**config.mk**
```make
export PLATFORM = asap7
export DESIGN_NAME = pipe_hazard_ctrl
export DESIGN_NICKNAME = d
export VERILOG_FILES = /design/src/rtl/pipe_hazard_ctrl.sv
export SDC_FILE = /design/constraint.sdc
export NUM_CORES = 1
export LEC_CHECK = 0
export BUFFER_PORTS_ARGS = -buffer_cell BUFx2_ASAP7_75t_R
export CAP_MARGIN = 20
export CORE_MARGIN = 1.2
export CORE_UTILIZATION = 54
export CORNER = TC
export CTS_CLUSTER_SIZE = 16
export DETAILED_ROUTE_END_ITERATION = 10
export GPL_TIMING_DRIVEN = 0
export MAX_ROUTING_LAYER = M5
export PLACE_DENSITY = 0.86
export SLEW_MARGIN = 10
export SYNTH_ARGS = -nofsm -noshare
export SYNTH_HDL_FRONTEND = slang
export SYNTH_SLANG_ARGS = --single-unit
export TNS_END_PERCENT = 50
```
**constraint.sdc**
```tcl
# times in ps, capacitances in fF
create_clock -name clk -period 485 [get_ports clk]
set_input_delay 24.25 -clock clk [delete_from_list [all_inputs] [get_ports clk]]
set_output_delay 24.25 -clock clk [all_outputs]
set_load 5 [all_outputs]
```
**src/rtl/pipe_hazard_ctrl.sv**
```systemverilog
`default_nettype none
// ============================================================================
//  Module      : pipe_hazard_ctrl
//  Description : Hazard/sequencing controller for a 5-stage RISC-V pipeline.
//                Handles load-use stalls, MEM-resolved branch flushes and
//                data-memory req/ack waits with a timeout into a sticky ERR.
//                Optional performance counters: define HAZ_PERF_CNT_EN.
//  Revision    : 1.0 - initial release
// ============================================================================
module pipe_hazard_ctrl #(
  parameter int MEM_TIMEOUT = 16
) (
  input  logic        clk,
  input  logic        rst_n,
  input  logic [4:0]  id_rs1,
  input  logic [4:0]  id_rs2,
  input  logic        id_use_rs1,
  input  logic        id_use_rs2,
  input  logic        ex_memread,
  input  logic [4:0]  ex_rd,
  input  logic        mem_branch,
  input  logic        mem_zero,
  input  logic        mem_memread,
  input  logic        mem_memwrite,
  input  logic        dmem_ack,
  output logic        dmem_req,
  output logic        pc_en,
  output logic        pc_src,
  output logic        ifid_en,
  output logic        pipe_en,
  output logic        ifid_flush,
  output logic        idex_flush,
  output logic        exmem_flush,
  output logic        mem_err
`ifdef HAZ_PERF_CNT_EN
  ,
  output logic [31:0] stall_cnt,
  output logic [31:0] flush_cnt
`endif
);

  typedef enum logic [1:0] {
    S_RUN      = 2'd0,
    S_MEM_WAIT = 2'd1,
    S_ERR      = 2'd2
  } state_t;

  localparam logic [7:0] C_TIMEOUT = 8'(MEM_TIMEOUT);

  state_t     r_state;
  logic [7:0] r_wait_cnt;

  logic w_active;
  logic w_req;
  logic w_stall;
  logic w_branch;
  logic w_hit_rs1;
  logic w_hit_rs2;
  logic w_load_use;

  // Gating with rst_n keeps every output low for the whole reset window.
  assign w_active   = rst_n && (r_state != S_ERR);
  assign w_req      = w_active && (mem_memread || mem_memwrite);
  assign w_stall    = w_req && !dmem_ack;
  assign w_branch   = mem_branch && mem_zero;
  assign w_hit_rs1  = id_use_rs1 && (id_rs1 == ex_rd);
  assign w_hit_rs2  = id_use_rs2 && (id_rs2 == ex_rd);
  assign w_load_use = ex_memread && (ex_rd != 5'd0) && (w_hit_rs1 || w_hit_rs2);

  assign dmem_req = w_req;
  assign mem_err  = rst_n && (r_state == S_ERR);

  always_comb begin
    pc_en       = 1'b0;
    pc_src      = 1'b0;
    ifid_en     = 1'b0;
    pipe_en     = 1'b0;
    ifid_flush  = 1'b0;
    idex_flush  = 1'b0;
    exmem_flush = 1'b0;
    if (w_active) begin
      if (w_stall) begin
        // Memory wait freezes the whole pipeline, nothing else may act.
        pc_en = 1'b0;
      end else if (w_branch) begin
        pc_src      = 1'b1;
        pc_en       = 1'b1;
        ifid_en     = 1'b1;
        pipe_en     = 1'b1;
        ifid_flush  = 1'b1;
        idex_flush  = 1'b1;
        exmem_flush = 1'b1;
      end else if (w_load_use) begin
        pipe_en    = 1'b1;
        idex_flush = 1'b1;
      end else begin
        pc_en   = 1'b1;
        ifid_en = 1'b1;
        pipe_en = 1'b1;
      end
    end
  end

  always_ff @(posedge clk or negedge rst_n) begin
    if (!rst_n) begin
      r_state    <= S_RUN;
      r_wait_cnt <= 8'd0;
    end else begin
      case (r_state)
        S_RUN: begin
          if (w_stall) begin
            r_state    <= S_MEM_WAIT;
            r_wait_cnt <= 8'd1;
          end
        end
        S_MEM_WAIT: begin
          if (!w_stall) begin
            r_state    <= S_RUN;
            r_wait_cnt <= 8'd0;
          end else if (r_wait_cnt == C_TIMEOUT) begin
            r_state <= S_ERR;
          end else begin
            r_wait_cnt <= r_wait_cnt + 8'd1;
          end
        end
        S_ERR: begin
          r_state <= S_ERR;
        end
        default: begin
          r_state    <= S_RUN;
          r_wait_cnt <= 8'd0;
        end
      endcase
    end
  end

`ifdef HAZ_PERF_CNT_EN
  logic [31:0] r_stall_cnt;
  logic [31:0] r_flush_cnt;
  logic        w_flush_evt;

  assign w_flush_evt = w_active && !w_stall && w_branch;

  always_ff @(posedge clk or negedge rst_n) begin
    if (!rst_n) begin
      r_stall_cnt <= 32'd0;
      r_flush_cnt <= 32'd0;
    end else begin
      if (w_active && !pc_en && (r_stall_cnt != 32'hFFFF_FFFF))
        r_stall_cnt <= r_stall_cnt + 32'd1;
      if (w_flush_evt && (r_flush_cnt != 32'hFFFF_FFFF))
        r_flush_cnt <= r_flush_cnt + 32'd1;
    end
  end

  assign stall_cnt = r_stall_cnt;
  assign flush_cnt = r_flush_cnt;
`endif

endmodule
`default_nettype wire

```
**asap7_excerpts/config.mk**
```make
# From asap7/config.mk (excerpt)
# The design's config.mk overrides what is set with ?=.
export DONT_USE_CELLS          = *x1p*_ASAP7* *xp*_ASAP7*
export DONT_USE_CELLS          += SDF* ICG*
export PLACE_DENSITY ?= 0.60
export MIN_ROUTING_LAYER       ?= M2
export MIN_CLK_ROUTING_LAYER   ?= M4
export MAX_ROUTING_LAYER       ?= M7
```
**asap7_excerpts/tech.lef**
```lef
# From asap7/lef/asap7_tech_1x_201209.lef (excerpt)
LAYER M1
  TYPE ROUTING ;
  DIRECTION VERTICAL ;
  PITCH 0.036 ;
  WIDTH 0.018 ;
END M1
LAYER M2
  TYPE ROUTING ;
  DIRECTION HORIZONTAL ;
  WIDTH 0.018 ;
  PITCH 0.045 0.036 ;
END M2
LAYER M3
  TYPE ROUTING ;
  DIRECTION VERTICAL ;
  PITCH 0.036 ;
  WIDTH 0.018 ;
END M3
LAYER M4
  TYPE ROUTING ;
  DIRECTION HORIZONTAL ;
  PITCH 0.048 ;
  WIDTH 0.024 ;
END M4
LAYER M5
  TYPE ROUTING ;
  DIRECTION VERTICAL ;
  PITCH 0.048 ;
  WIDTH 0.024 ;
END M5
LAYER M6
  TYPE ROUTING ;
  DIRECTION HORIZONTAL ;
  PITCH 0.064 ;
  WIDTH 0.032 ;
END M6
LAYER M7
  TYPE ROUTING ;
  DIRECTION VERTICAL ;
  PITCH 0.064 ;
  WIDTH 0.032 ;
  TYPE ROUTING ;
  DIRECTION VERTICAL ;
END M7
# From asap7/lef/asap7sc7p5t_28_R_1x_220121a.lef (excerpt)
SITE asap7sc7p5t
  CLASS CORE ;
  SIZE 0.054 BY 0.270 ;
END asap7sc7p5t
```
**asap7_excerpts/setRC.tcl**
```tcl
# From asap7/setRC.tcl (excerpt)
# kohm/um and fF/um, for estimates until the routed wires are extracted.
set_layer_rc -layer M2 -resistance 4.62311E-02 -capacitance 1.84542E-01
set_layer_rc -layer M3 -resistance 3.63251E-02 -capacitance 1.53955E-01
set_layer_rc -layer M4 -resistance 2.03083E-02 -capacitance 1.89434E-01
set_layer_rc -layer M5 -resistance 1.93005E-02 -capacitance 1.71593E-01
set_layer_rc -layer M6 -resistance 1.18619E-02 -capacitance 1.76146E-01
set_layer_rc -layer M7 -resistance 1.25311E-02 -capacitance 1.47030E-01
set_wire_rc -signal -resistance 3.23151E-02 -capacitance 1.73323E-01
set_wire_rc -clock -resistance 5.13971E-02 -capacitance 1.44549E-01
```
**asap7_excerpts/cells.lib**
```liberty
/* Excerpt of the cell library that the flow read, with its values unchanged. Cells: for some kinds
   of gate, the type with the most instances after synthesis of the first run. It also covers part
   of the worst setup path after layout of the first run. Some of that path's arcs have their delay
   table, with only the index points near the path's slews and loads. Of an arc's conditions, only
   those that set its delay on the path are kept. All files have the units and conditions of the
   first. Other cells, attributes and tables are omitted. */
/* asap7/lib/NLDM/asap7sc7p5t_AO_RVT_TT_nldm_211120.lib.gz */
library (asap7sc7p5t_AO_RVT_TT_nldm_211120) {
  delay_model : table_lookup;
  capacitive_load_unit (1,ff);
  leakage_power_unit : "1pW";
  time_unit : "1ps";
  voltage_unit : "1V";
  input_threshold_pct_fall : 50;
  input_threshold_pct_rise : 50;
  nom_temperature : 25;
  nom_voltage : 0.7;
  output_threshold_pct_fall : 50;
  output_threshold_pct_rise : 50;
  slew_lower_threshold_pct_fall : 10;
  slew_lower_threshold_pct_rise : 10;
  slew_upper_threshold_pct_fall : 90;
  slew_upper_threshold_pct_rise : 90;
  operating_conditions (PVT_0P7V_25C) {
    process : 1;
    temperature : 25;
    voltage : 0.7;
  }
  lu_table_template (delay_template_7x7_x1) {
    variable_1 : input_net_transition;
    variable_2 : total_output_net_capacitance;
  }
  cell (AOI221x1_ASAP7_75t_R) {
    area : 0.20412;
    pin (Y) {
      direction : output;
      function : "(!A1 * !B1 * !C) + (!A1 * !B2 * !C) + (!A2 * !B1 * !C) + (!A2 * !B2 * !C)";
      timing () {
        related_pin : "A1";
        timing_sense : negative_unate;
        timing_type : combinational;
        when : "(A2 * !B1 * !B2 * !C)";
        cell_fall (delay_template_7x7_x1) {
          index_1 ("20, 40");
          index_2 ("1.44, 2.88, 5.76");
          values ( \
            "24.7628, 33.1673, 49.7265", \
            "31.3667, 39.5919, 56.6856" \
          );
        }
      }
    }
    pin (A1) {
      direction : input;
      capacitance : 0.882277;
    }
    pin (A2) {
      direction : input;
      capacitance : 0.835462;
    }
    pin (B1) {
      direction : input;
      capacitance : 0.88196;
    }
    pin (B2) {
      direction : input;
      capacitance : 0.841105;
    }
    pin (C) {
      direction : input;
      capacitance : 0.869254;
    }
  }
}
/* asap7/lib/NLDM/asap7sc7p5t_INVBUF_RVT_TT_nldm_220122.lib.gz */
library (asap7sc7p5t_INVBUF_RVT_TT_nldm_211120) {
  lu_table_template (delay_template_7x7_x1) {
    variable_1 : input_net_transition;
    variable_2 : total_output_net_capacitance;
  }
  cell (BUFx2_ASAP7_75t_R) {
    area : 0.0729;
    pin (Y) {
      direction : output;
      function : "A";
      timing () {
        related_pin : "A";
        timing_sense : positive_unate;
        timing_type : combinational;
        cell_fall (delay_template_7x7_x1) {
          index_1 ("5, 10");
          index_2 ("2.88, 5.76");
          values ( \
            "21.5177, 26.7805", \
            "23.2247, 28.4881" \
          );
        }
      }
    }
    pin (A) {
      direction : input;
      capacitance : 0.534279;
    }
  }
  cell (BUFx4f_ASAP7_75t_R) {
    area : 0.11664;
    pin (Y) {
      direction : output;
      function : "A";
      timing () {
        related_pin : "A";
        timing_sense : positive_unate;
        timing_type : combinational;
        cell_rise (delay_template_7x7_x1) {
          index_1 ("20, 40");
          index_2 ("2.88, 5.76, 11.52, 23.04");
          values ( \
            "21.4466, 24.7324, 30.7449, 42.3014", \
            "26.5543, 29.9432, 36.0322, 47.7255" \
          );
        }
      }
    }
    pin (A) {
      direction : input;
      capacitance : 1.00419;
    }
  }
  cell (INVx1_ASAP7_75t_R) {
    area : 0.04374;
    leakage_power () {
      value : 51.1588;
    }
    pin (Y) {
      direction : output;
      function : "!A";
    }
    pin (A) {
      direction : input;
      capacitance : 0.619928;
    }
  }
}
/* asap7/lib/NLDM/asap7sc7p5t_OA_RVT_TT_nldm_211120.lib.gz */
library (asap7sc7p5t_OA_RVT_TT_nldm_211120) {
  cell (OAI21x1_ASAP7_75t_R) {
    area : 0.11664;
    leakage_power () {
      value : 140.085;
    }
    pin (Y) {
      direction : output;
      function : "(!A1 * !A2) + (!B)";
    }
    pin (A1) {
      direction : input;
      capacitance : 1.1124;
    }
    pin (A2) {
      direction : input;
      capacitance : 0.952497;
    }
    pin (B) {
      direction : input;
      capacitance : 1.25069;
    }
  }
}
/* asap7/lib/NLDM/asap7sc7p5t_SEQ_RVT_TT_nldm_220123.lib */
library (asap7sc7p5t_SEQ_RVT_TT_nldm_220123) {
  lu_table_template (delay_template_7x7) {
    variable_1 : input_net_transition;
    variable_2 : total_output_net_capacitance;
  }
  cell (DFFASRHQNx1_ASAP7_75t_R) {
    area : 0.37908;
    leakage_power () {
      value : 288.555;
    }
    pin (QN) {
      direction : output;
      function : "IQN";
      timing () {
        related_pin : "CLK";
        timing_sense : non_unate;
        timing_type : rising_edge;
        cell_rise (delay_template_7x7) {
          index_1 ("20, 40");
          index_2 ("1.44, 2.88");
          values ( \
            "61.5683, 70.0939", \
            "67.1315, 75.668" \
          );
        }
      }
    }
    pin (CLK) {
      direction : input;
      capacitance : 0.462899;
    }
    pin (D) {
      direction : input;
      capacitance : 0.561679;
    }
    pin (RESETN) {
      direction : input;
      capacitance : 0.73979;
    }
    pin (SETN) {
      direction : input;
      capacitance : 1.07945;
    }
    ff (IQN,IQNN) {
      clear : "!SETN";
      clocked_on : "CLK";
      next_state : "!D";
      preset : "!RESETN";
    }
  }
}
/* asap7/lib/NLDM/asap7sc7p5t_SIMPLE_RVT_TT_nldm_211120.lib.gz */
library (asap7sc7p5t_SIMPLE_RVT_TT_nldm_211120) {
  lu_table_template (delay_template_7x7_x1) {
    variable_1 : input_net_transition;
    variable_2 : total_output_net_capacitance;
  }
  cell (AND3x2_ASAP7_75t_R) {
    area : 0.10206;
    pin (Y) {
      direction : output;
      function : "(A * B * C)";
      timing () {
        related_pin : "C";
        timing_sense : positive_unate;
        timing_type : combinational;
        cell_fall (delay_template_7x7_x1) {
          index_1 ("40, 80");
          index_2 ("1.44, 2.88");
          values ( \
            "29.616, 32.6338", \
            "38.3855, 41.6545" \
          );
        }
      }
    }
    pin (A) {
      direction : input;
      capacitance : 0.590458;
    }
    pin (B) {
      direction : input;
      capacitance : 0.550805;
    }
    pin (C) {
      direction : input;
      capacitance : 0.584114;
    }
  }
  cell (OR3x1_ASAP7_75t_R) {
    area : 0.08748;
    leakage_power () {
      value : 98.7865;
    }
    pin (Y) {
      direction : output;
      function : "(A) + (B) + (C)";
    }
    pin (A) {
      direction : input;
      capacitance : 0.591509;
    }
    pin (B) {
      direction : input;
      capacitance : 0.553062;
    }
    pin (C) {
      direction : input;
      capacitance : 0.553348;
    }
  }
  cell (XNOR2x2_ASAP7_75t_R) {
    area : 0.16038;
    leakage_power () {
      value : 236.537;
    }
    pin (Y) {
      direction : output;
      function : "(A * B) + (!A * !B)";
    }
    pin (A) {
      direction : input;
      capacitance : 0.972655;
    }
    pin (B) {
      direction : input;
      capacitance : 0.940348;
    }
  }
}
```
**Use of the excerpt's cells after synthesis of the first run**

Cells by type:

| library cell | number | area (sq um) |
|---|---|---|
| XNOR2x2 | 14 | 2.245 |
| DFFASRHQNx1 | 10 | 3.791 |
| OR3x1 | 9 | 0.787 |
| INVx1 | 7 | 0.306 |
| OAI21x1 | 5 | 0.583 |
| BUFx2 | 4 | 0.292 |
| AOI221x1 | 1 | 0.204 |
| BUFx4f | 1 | 0.117 |
| AND3x2 | 1 | 0.102 |
| other types (20) | 37 | 4.228 |
| all cells | 89 | 12.655 |

**Slew, load and delay along the final worst setup path of the first run**

Loads are pin plus wire capacitance. Wire resistance can move a delay away from a plain table lookup.

- Path kind: flip-flop to output port
- Launch clock arrival: 40.5 ps

Arcs:

| library cell | pins | transitions | wire delay to the input (ps) | slew at the input (ps) | load capacitance (fF) | arc delay (ps) |
|---|---|---|---|---|---|---|
| DFFASRHQNx1 | CLK->QN | rise->rise | 0.0 | 20.2 | 1.94 | 64.5 |
| BUFx4f | A->Y | rise->rise | 0.2 | 31.3 | 7.71 | 29.1 |
| AOI221x1 | A1->Y | rise->fall | 0.3 | 22.5 | 2.54 | 31.9 |
| AND3x2 | C->Y | fall->fall | 0.2 | 46.1 | 2.45 | 33.0 |
| AO21x2 | B->Y | fall->fall | 0.2 | 13.5 | 0.61 | 25.5 |
| BUFx2 | A->Y | fall->fall | 0.0 | 8.5 | 5.26 | 26.8 |

- Arrival time: 252.7 ps
- Required time: 460.8 ps
- Path slack: 208.0 ps

==> flow_results.org, run 1 <==
** STA
- In the final timing run, aggregate negative setup slack is 0 ps.
- Maximum clock rate :: about 3600 MHz
- At the pin with the least slew margin, the transition time is 64.36 ps.
- Final hold slack :: between 15 and 20 ps
- Number of setup violations in the final report :: 0
- The final max-slew violation count is 0.
- Headroom to the max-slew limit came out at between 70% and 80%.
- Dividing the final minimum period by the clock period gives a little under three fifths.
- The total count of hold-check failures in the final report came to 0.
- Setup repair after global routing missed its margin :: false
- Clock skew after layout :: between 2 and 3 ps
- Subtracting the final worst setup slack from the clock period gives ~280 ps.

** Yosys
- Area share of the largest cell type after synthesis :: 29.95%
- The synthesized design contains 10 register bits.
- The most used flip-flop cell after synthesis is DFFASRHQNx1.
- Sequential area share after synthesis :: 29.95%
- The synthesized design spends more area on one cell type than any other, namely DFFASRHQNx1.
- Post-Syn Instances :: just under 90
- Post-synth top cells :: XNOR2x2, DFFASRHQNx1, OR3x1
- After synthesis, the share of flip-flops with an asynchronous set or reset is 100.0%.
- Averaged over all synthesized cells, the footprint is 0.1422 µm².
- Most common cell in the netlist :: XNOR2x2
- Post-synthesis instance area :: 12.66 µm²
- Sorting the synthesized cells by area gives the leading types as DFFASRHQNx1, XNOR2x2, OR3x1, OAI21x1, XNOR2x1.
- Distinct cells, synth :: 29
- Number of warnings issued by yosys :: 1

** Global route
- Entering global routing, the biggest net connects 11 pins.
- GR Util All Layers :: under 10%
- The first global-routing pass estimated ~430 µm of wire.
- Number of global-route vias before repair :: slightly below 1000
- Remaining global-route overflow :: 0

** Floorplanning
- Number of primary I/O pins :: 34
- Die span in x :: 7.241 µm
- Die height :: 7.241 µm
- Initial Utilization :: between 50% and 60%
- Total core area :: 21.81 µm²
- The die covers 52.43 µm².
- After floorplanning, the core was divided into 17 placement rows.

** Critical path
- The worst setup path is of the register to primary output kind.
- Worst EP required :: 461 ps
- Reg-to-Reg End :: r_wait_cnt[7]
- STA classifies the critical path startpoint as a register.
- Critical path, cell by cell :: BUFx4f, AOI221x1, AND3x2, AO21x2, BUFx2
- The cell family contributing the most delay on the critical path is flip-flops.
- Critical path endpoint category :: primary output
- Setup slack on the worst reg-to-reg path comes out at 249 ps.
- Together, buffers and inverters on the worst path number 2.
- Cell at the slowest stage of the critical path :: DFFASRHQNx1
- The worst register-to-register path begins at r_wait_cnt[1].
- Slowest cell delay on critical path :: about 65 ps
- Along the worst path, the maximum fanout reaches 10.
- For the worst setup path, the data arrival time is between 200 and 300 ps.
- Path depth of the worst reg2reg path :: 4

** Detailed routing
- Before antenna repair, the detailed router went through 2 iterations.
- Dividing the detail-routed via count by the number of cells gives between 5 and 6.
- The final layout contains routed wiring with a total length of about 260 µm.
- Via count of the routed design :: between 900 and 1000
- Post-route DRC violation count :: 0
- Dividing the detail-routed wire length by the instance count gives around 1.5 µm.
- Once detail routing completed, the nets flagged for antenna violations numbered 0.
- For this block, the initial DRC count from the detailed router was 9.

** Power and ir drop
- Sequential cells burn between 20% and 30% of the power.
- Max VDD drop :: between 2000 and 3000 µV
- Comb power frac :: 37.9%
- In this run the power spent charging and discharging nets is 0.02087 mW.
- The clock network is responsible for between 30% and 40% of the overall power.
- Switching part of the total :: between 30 and 40%
- Dividing total power by cell area gives a power density of 3640 nW/µm².
- Pint :: 0.04095 mW
- Static leakage power :: between 10 and 15 nW

** Clocking
- CTS placed an instance of BUFx2 at the clock tree root.
- Sinks on Clock Net :: 10
- Counting along the longest clock path gives a buffer depth of 2.
- Clock latency of the later-clocked register in the worst-skew pair :: around 41 ps
- Post-CTS timing repair inserted 0 buffers for setup.
- The number of hold buffers added after CTS was 2.
- Post-CTS repair changed the size of 0 cells.
- After clock tree synthesis, the clock-pin slew on the worst setup and hold paths is between 20 and 25 ps.
- CTS built an H-tree with a depth of 1.
- TritonCTS built the clock tree.
- Clock buffer count from CTS :: 3

** Cells and area
- Area added between synthesis and finish :: 34.22%
- Number of antenna cells inserted :: 0
- After filler insertion, the fill cell instance count of the layout stands at around 110.
- The post-route netlist has between 50% and 60% of its cells at a drive strength greater than 1.
- For this run, the post-layout net count is 163.

** Run
- Across the run, the number of max-cap violations was 0.

** Run status
- Result of the run :: completed

** Placed design
- Port bufs :: 33
- The congestion estimate from routability-driven global placement came to 0.5017.
- Dpl hpwl :: roughly 220 µm

** Worst hold path
- Worst hold path type :: primary input to asynchronous set/reset pin
## final cells by class
cell class	count	area, µm²	share of cell area (%)
flip-flops and latches	10	3.791	22.32
plain buffers	6	0.5540	3.262
well taps	34	0.9914	5.837
multi-input cells	65	7.961	46.87
clock buffers	4	0.3937	2.318
tie cells	10	0.4374	2.575
inverters	7	0.3062	1.803
repair buffers	35	2.552	15.02
## state kept, by name, indices dropped and copies added (netlist names)
signal	cells
r_state	2
r_wait_cnt	8
## metal layers
layer / share of wire [%] / GRT usage (%) / up-vias / routed length (µm)
M4: 11 / 3.166 / 19 / 29
M2: 36 / 12.97 / 522 / 94
M6: 0 / - / 0 / 0
M5: 3.4 / 2.083 / 0 / 9
M7: 0 / - / - / 0
M1: - / - / 389 / -
M3: 49 / 13.57 / 67 / 127
## through the flow
| step | instances | area [µm²] | utilization [%] | total power [mW] | setup slack (ps) |
|---|---|---|---|---|---|
| after global placement | 165 | 16.45 | 75.40 | 0.03942 | 247.9 |
| after global routing | 171 | 16.99 | 77.87 | 0.06412 | 195.3 |
| final | 171 | 16.99 | 77.87 | 0.06183 | 208.0 |
| after detailed placement | 165 | 16.45 | 75.40 | 0.03974 | 245.8 |
| after floorplan | 98 | 13.05 | - | 0.03283 | 225.4 |
| after CTS | 171 | 16.99 | 77.87 | 0.06185 | 206.4 |
## kinds of logic after synthesis
family	after synthesis	share of synthesized area [%]
AO/OA/AOI/OAI	13	13.36
XOR/XNOR	17	21.89
buffers and inverters	13	6.797
flip-flops	10	29.95
other	1	0.3456
AND/OR/NAND/NOR	35	27.65
## power by group through the flow
stage	Combinational (mW)	Sequential [mW]	Clock (mW)
after floorplan	0.0163	0.0166	0
after global placement	0.0228	0.0166	0
after detailed placement	0.0231	0.0166	0
after CTS	0.0235	0.0162	0.0222
after global routing	0.0245	0.0162	0.0234
final	0.0234	0.0162	0.0222
## cell usage in the layout, fill, tap and decap left out, drive strengths merged
| cell | netlist | routed |
|---|---|---|
| OR5 | 2 | 2 |
| AND2 | 2 | 2 |
| OR2 | 2 | 2 |
| AND5 | 1 | 1 |
| AO31 | 1 | 1 |
| DFFASRHQN | 10 | 10 |
| XNOR2 | 17 | 17 |
| AOI21 | 1 | 1 |
| OR4 | 3 | 3 |
| OR3 | 9 | 9 |
| AO22 | 1 | 1 |
| AO21 | 2 | 2 |
| AND3 | 5 | 5 |
| OAI21 | 5 | 5 |
| AO32 | 1 | 1 |
| AND4 | 4 | 4 |
| NOR2 | 3 | 3 |
| OA211 | 1 | 1 |
| INV | 7 | 7 |
| BUF | 6 | 45 |
| NAND2 | 4 | 4 |
| TIEHI | 1 | 10 |
| AOI221 | 1 | 1 |
## worst max-delay path by stage
stage                             start       endpoint  cells past startpoint
after global routing         r_state[1]     idex_flush                      5
final                        r_state[0]     idex_flush                      5
after floorplan              r_state[0]          pc_en                      5
after CTS                    r_state[0]     idex_flush                      5
after detailed placement  r_wait_cnt[1]  r_wait_cnt[7]                      4
after global placement    r_wait_cnt[1]  r_wait_cnt[7]                      4
## worst register-to-register path: cells and delay by family, from the launching register on
family	cells	stage delay, ps
DFF	1	84
and+or+nand+nor	2	99
xor gates and xnor gates	1	24
AOI/OAI and AO/OA	1	13
Note: power is estimated with default switching activity, not from simulation.
==> run 2, diff against run 1 <==
--- a/config.mk
+++ b/config.mk
@@ -8,13 +8,13 @@
 export BUFFER_PORTS_ARGS = -buffer_cell BUFx2_ASAP7_75t_R
 export CAP_MARGIN = 20
 export CORE_MARGIN = 1.2
-export CORE_UTILIZATION = 54
+export CORE_UTILIZATION = 46
 export CORNER = TC
 export CTS_CLUSTER_SIZE = 16
 export DETAILED_ROUTE_END_ITERATION = 10
 export GPL_TIMING_DRIVEN = 0
 export MAX_ROUTING_LAYER = M5
-export PLACE_DENSITY = 0.86
+export PLACE_DENSITY = 0.78
 export SLEW_MARGIN = 10
 export SYNTH_ARGS = -nofsm -noshare
 export SYNTH_HDL_FRONTEND = slang
==> constraint.sdc (replaced) <==
# times in ps, capacitances in fF
create_clock -name clk -period 236 [get_ports clk]
set_input_delay 11.8 -clock clk [delete_from_list [all_inputs] [get_ports clk]]
set_output_delay 11.8 -clock clk [all_outputs]
set_load 5 [all_outputs]
==> run 2 against run 1 <==
Against the previous run:
- the flow now finishes with violations (negative setup slack)
- register-to-register slack lost 250 ps
- routed wire length grew 7.3%
- total power rose by 110%
- setup slack lost 220 ps
- combinational power grew 120%
- critical path type unchanged
- clock-buffer cell count unchanged
- sequential share of layout area fell by 0.90 points
- worst hold slack got worse by 12 ps
- core utilization down 7.6 points
==> flow_results.org, run 2 (synthesis gave the netlist of run 1 again) <==
** Clocking
- For the worst-skew pair, the clock arrives at the later sink with an insertion delay of 41 ps.
- Counting every sink on the clock net gives 10.
- Counting along the longest clock path gives a buffer depth of 2.
- CTS built an H-tree with a depth of 1.
- In this run the clock root is driven by a BUFx2.
- Clock buffer count from CTS :: 3
- After clock tree synthesis, the clock-pin slew on the worst setup and hold paths is 22 ps.
- CTS tree :: done

** Cells and area
- Leading cell type in the layout, fill and taps excluded :: BUFx2
- Fraction of final layout cells with drive strength greater than 1 :: between 50% and 60%
- Top reg by flops :: r_wait_cnt
- Area added between synthesis and finish :: 39.87%
- Number of antenna cells inserted :: 0
- At the end of the flow the core is filled with cells to between 70 and 80%.
- After filler insertion, the fill cell instance count of the layout stands at around 140.
- Number of flip-flops under the largest register name :: 8
- Layout Nets :: 166
- In the layout the commonest cells are BUFx2, XNOR2x2, DFFASRHQNx1, TIEHIx1, OR3x1.
- Top Registers :: r_wait_cnt x8, r_state x2

** Detailed routing
- Routed WL per cell :: ~1.6 µm
- The routed layout has roughly 1000 vias.
- In this run the remaining antenna-violating nets after routing total 0.
- Wire segments on M3 add up to 148 µm in the final route.
- Routed length on M4 :: around 16 µm
- Vias per Instance :: approximately 5.7
- Initial drt markers :: 22
- The detailed router put a total of between 90 and 100 µm of wire on M2.
- DR pass1 iterations :: 2
- After detailed routing, the number of remaining DRC violations is 0.
- Total Wirelength :: 280 µm

** STA
- Clock skew after layout :: about 3.7 ps
- Setup repair after global routing could not meet its margin everywhere.
- Final period demand of the worst path :: about 250 ps
- On the final layout, the worst hold slack is just under 5 ps.
- Max-slew headroom at the worst pin :: 79.63%
- The total count of hold-check failures in the final report is 0.
- Setup violations remaining at the end of the flow were counted as 5.
- Derived from the worst setup path, the maximum achievable clock frequency is 3967 MHz.
- Of the available clock period, the critical path in the final layout requires 106.8%.
- Worst-Margin Slew :: 65.19 ps
- Worst setup slack after layout :: -16.06 ps
- The final max-slew violation count is 0.

** Global route
- GR Util All Layers :: ~8%
- Wire length of the first global-routing pass :: 463 µm
- Summed over all layers, the global routing overflow is 0.
- Entering global routing, the biggest net connects 11 pins.
- The number of global-route vias before repair was a little over 1000.

** Critical path
- In this run the worst path has a maximum fanout of 4.
- STA classifies the critical path startpoint as a register.
- At the worst endpoint, the required time is roughly 220 ps.
- Path depth of the worst reg2reg path :: 4
- The worst setup path is captured at a primary output.
- The critical path is of the register to primary output type.
- At the worst endpoint, the arrival time is roughly 240 ps.

** Power and ir drop
- Static leakage power :: 14.51 nW
- Max VDD drop :: 4834 µV
- Power spread over the standard cell area amounts to between 7000 and 8000 nW/µm².

** Floorplanning
- Die height :: 7.645 µm
- Number of primary I/O pins :: 34
- Site row count :: 18
- The die is ~7.6 µm wide.
- Total core area :: roughly 25 µm²
- Initial Utilization :: 50.23%
- The floorplan step defined a die boundary enclosing just under 60 µm².

** Placed design
- Port bufs :: 33
- The wire-length estimate of the detail-placed layout is between 200 and 250 µm.
- Final RePlAce weighted congestion :: 0.4905

** Run status
- Result of the run :: finished, violations left
- The final reports fail on negative setup slack.

** Run
- Max-cap viol count :: 0

** Worst hold path
- Worst hold path type :: primary input to asynchronous set/reset pin
==> run 2: cell count changes in the layout (fill, tap and decap cells not counted), sizes merged <==
cell	change
BUF	+3
==> run 2: final cells by class <==
cell class	count	area [µm²]	share of cell area, %
tie	10	0.4374	2.471
timing repair buffer	38	3.120	17.63
clock buffer	4	0.3937	2.224
buffer	6	0.6269	3.542
inverter	7	0.3208	1.812
multi-input combinational	65	7.961	44.98
sequential	10	3.791	21.42
tap	36	1.050	5.931
==> run 2: worst paths after layout <==
| kind | start | end | slack, ps |
|---|---|---|---|
| worst max-delay path | r_state[0] | idex_flush | -16 |
| worst min-delay path | rst_n | r_wait_cnt[0] | 5 |
| worst max register to register | r_wait_cnt[1] | r_wait_cnt[7] | 1 |
| worst min register to register | r_wait_cnt[3] | r_wait_cnt[3] | 71 |
| max in group asynchronous | rst_n | r_wait_cnt[4] | 210 |
| min in group clk | dmem_ack | r_state[0] | 27 |
==> run 2: where the power goes <==
group / switching [mW] / internal [mW]
registers: 0.00157 / 0.0318
logic: 0.0240 / 0.0274
clock network: 0.0184 / 0.0271
total: 0.0439 / 0.0862
==> run 2: layer usage <==
metal	vias up	track usage [%]	share of wire, %
M7	-	-	0
M6	0	-	0
M5	0	3.181	7.5
M4	28	1.976	5.7
M3	52	13.13	53
M2	526	11.55	33
M1	397	-	-
==> run 2: what timing repair did <==
item,4_1_cts,5_1_grt
pin swaps,3,3
gates resized for setup,16,0
hold buffers,2,0
endpoints found under the setup margin,7,8
hold endpoints to repair,10,0
setup buffers,2,1
==> run 2: per-stage QoR <==
stage          TNS, ps  cell area (µm²)  total power [mW]  setup WS (ps)  std cells
2_1_floorplan   -11.96            13.09           0.06780         -5.541         98
5_1_grt         -126.9            17.70            0.1349         -26.03        176
3_3_place_gp    -1.302            16.55           0.08161         -1.302        167
3_5_place_dp    -2.349            16.55           0.08237         -2.349        167
6_report        -62.09            17.70            0.1302         -16.06        176
4_1_cts         -68.19            17.61            0.1296         -16.88        175
==> run 2: worst max-delay path, cell delays in order, from the launching register on <==
cell and delay (ps):
DFFASRHQNx1 68, BUFx6f 25, AOI221x1 26, AND3x2 40, AO21x2 21, BUFx6f 19
==> run 3, diff against run 2 <==
--- a/config.mk
+++ b/config.mk
@@ -8,13 +8,13 @@
 export BUFFER_PORTS_ARGS = -buffer_cell BUFx2_ASAP7_75t_R
 export CAP_MARGIN = 20
 export CORE_MARGIN = 1.2
-export CORE_UTILIZATION = 46
+export CORE_UTILIZATION = 27
 export CORNER = TC
 export CTS_CLUSTER_SIZE = 16
 export DETAILED_ROUTE_END_ITERATION = 10
 export GPL_TIMING_DRIVEN = 0
 export MAX_ROUTING_LAYER = M5
-export PLACE_DENSITY = 0.78
+export PLACE_DENSITY = 0.52
 export SLEW_MARGIN = 10
 export SYNTH_ARGS = -nofsm -noshare
 export SYNTH_HDL_FRONTEND = slang
==> run 3 against run 2 <==
Against the previous run:
- the run still ends with negative setup slack unresolved
- setup slack improved by 3.7 ps
- core utilization fell by 30 points
- non-clock buffer count fell by 1
- global-route usage fell by 2.9 points
- sequential cell count did not move
- cell count rose by 6.3%
- clock-buffer cell count did not move
- critical endpoint unchanged
- largest cell class unchanged
- largest power group unchanged
==> flow_results.org, run 3 (synthesis gave the netlist of run 1 again) <==
** STA
- Clock skew after layout :: roughly 2.8 ps
- Setup repair after global routing missed its margin :: true
- Final number of max-transition violations :: 0
- Max-slew headroom at the worst pin :: approximately four fifths
- Final period demand of the worst path :: around 250 ps
- Maximum clock rate :: 4027 MHz
- Worst-Margin Slew :: approximately 64 ps
- Worst setup slack after layout :: -12.35 ps
- Across all hold checks on the routed design, the worst slack comes to approximately 9.2 ps.
- Ratio of final minimum period to clock period :: 105.2%
- After routing, the total negative slack on setup checks comes to -43.90 ps.
- Setup violations remaining at the end of the flow were counted as 5.
- Hold Fails Final Rpt :: 0

** Clocking
- Clock latency of the later-clocked register in the worst-skew pair :: roughly 40 ps
- CTS clk-pin slew, worst paths :: 21 ps
- CTS built an H-tree with a depth of 1.
- The number of clock buffers added by TritonCTS is 3.
- The cell sitting at the root of the clock tree is a BUFx2.
- No sink is reached through more buffers than the 2 on the longest clock path.
- The clock drives 10 sinks.
- CTS tree :: done

** Floorplanning
- The core region is roughly 44 µm².
- The initial utilization of the core area, before any placement, comes to approximately 29%.
- Pin placement for this block handled 34 I/O pins.
- The floorplan step set the die width to 9.246 µm.
- Die height :: between 9 and 10 µm
- Site row count :: 24
- Die area :: approximately 85 µm²

** Run status
- The flow ran to the end, but the final reports show violations.
- The final reports fail on negative setup slack.

** Global route
- Global routing used 5.066% of the available tracks.
- GR M4 Demand/Resource :: 1.970%
- For this run the aggregate overflow at the end of global routing stands at 0.
- Layer with the highest usage :: M2
- Pin count of the biggest net entering global routing :: 11
- Global routing consumed, on the M2 layer, 7.983% of the routing resources.
- Number of global-route vias before repair :: around 1000
- Wire length of the first global-routing pass :: 440 µm
- M3 global-route usage :: 7.468%

** Detailed routing
- DR pass1 iterations :: 4
- Summed over all layers, the routed wires come to between 200 and 300 µm.
- The final route contains between 1000 and 1500 vias.
- Dividing the detail-routed wire length by the instance count gives approximately 1.4 µm.
- After the first detailed-routing iteration, the DRC count stood at 17.
- ANT nets after route :: 0
- Vias per Instance :: ~5.4
- Post-route DRC violation count :: 0

** Critical path
- Slowest cell delay on critical path :: 66 ps
- In this run the worst path has a maximum fanout of 4.
- The critical path is of the register to primary output type.
- Critical path, cell by cell :: BUFx6f, AOI221x1, AND3x2, AO21x2, BUFx6f
- The endpoint identified for the worst register-to-register timing path is r_wait_cnt[7].
- The number of cells on the worst reg-to-reg path is 4.
- Crit-path most repeated cell :: BUFx6f
- The setup check on the worst reg-to-reg path leaves a slack of approximately 1.6 ps.
- The number of buffers and inverters on the critical path is 2.
- Critical R2R Launch :: r_wait_cnt[1]
- At the worst endpoint, the required time is 224 ps.
- Critical path endpoint category :: primary output
- STA puts the critical path data arrival time at between 200 and 250 ps.
- The worst setup path is launched from a register.
- Counting buffers and inverters, the worst setup path is 5 cells deep.
- Kind of cell with the highest combined delay on the critical path :: flip-flops
- The largest individual stage delay along the critical path comes from the cell DFFASRHQNx1.

** Cells and area
- Fraction of final layout cells with drive strength greater than 1 :: roughly half
- Leading cell type in the layout, fill and taps excluded :: BUFx2
- Leading cell types in the layout, fill and taps excluded :: BUFx2, XNOR2x2, DFFASRHQNx1, TIEHIx1, OR3x1
- The net count of the finished layout is approximately 170.
- The register with the most flip-flops in the layout has 8 of them.
- From synthesis to final layout, the design area changed by 41.94%.
- 0 antenna diodes ended up in the layout.
- The largest registers in the layout are r_wait_cnt x8, r_state x2.
- Top reg by flops :: r_wait_cnt

** Placed design
- The count of buffers added on input and output ports is 33.
- Final RePlAce weighted congestion :: 0.5930
- The wire-length estimate of the detail-placed layout is 214 µm.

** Power and ir drop
- For this design the ratio of total power to cell area is approximately 7200 nW/µm².
- For this design the static power due to leakage is about 14 nW.
- Power comes to roughly 0.13 mW.
- Max VDD drop :: approximately 1400 µV

** Run
- Max-cap viol count :: 0

** Worst hold path
- Worst hold path type :: primary input to asynchronous set/reset pin
[run 3: cell types whose count changed in the layout (fill, tap and decap cells not counted), sizes merged]
| cell | delta |
|---|---|
| BUF | -1 |
[run 3: report_power, final]
group | total, mW | leakage [nW] | switching [mW] | internal [mW]
Combinational | 0.0507 | 12.4 | 0.0233 | 0.0274
Clock | 0.0449 | 0.443 | 0.0179 | 0.0271
Sequential | 0.0333 | 1.45 | 0.00157 | 0.0318
Total | 0.129 | 14.3 | 0.0427 | 0.0862
[run 3: timing repair]
item	in CTS	in global routing
cloned	0	0
hold endpoints to repair	10	0
pin swaps	3	2
gates resized for setup	15	1
setup endpoints to repair	7	8
hold buffers	2	0
setup buffers	2	0
[run 3: area by class of cell]
cell class                      instances  area, µm²
Fill cell                             243      26.13
Timing Repair Buffer                   37      3.033
Multi-Input combinational cell         65      7.961
Tap cell                               48      1.400
Buffer                                  6     0.6269
Sequential cell                        10      3.791
Clock buffer                            4     0.3937
Tie cell                               10     0.4374
Inverter                                7     0.3208
[run 3: metal layers]
metal	share of wire (%)	wire length, µm
M2	39	105
M3	46	124
M4	8.2	22
M5	5.9	16
M7	0	0
M6	0	0
[run 3: worst max-delay path by stage]
stage / startpoint / end
after global routing: r_state[0] / idex_flush
final: r_state[0] / idex_flush
after global placement: r_wait_cnt[1] / r_wait_cnt[7]
after CTS: r_state[0] / idex_flush
after floorplan: r_state[0] / pc_en
after detailed placement: r_wait_cnt[1] / r_wait_cnt[7]
[run 3: tightest hold or removal path, stage by stage]
cell and delay (ps):
BUFx2 13, BUFx2 22, BUFx2 36
[run 3: stage by stage]
stage / instance area, µm² / utilization, % / setup slack, ps / std cells
2_1_floorplan: 13.09 / - / -5.541 / 98
3_3_place_gp: 16.90 / 38.33 / -0.7460 / 179
3_5_place_dp: 16.90 / 38.33 / -1.134 / 179
4_1_cts: 17.95 / 40.71 / -16.29 / 187
5_1_grt: 17.96 / 40.74 / -22.11 / 187
6_report: 17.96 / 40.74 / -12.35 / 187
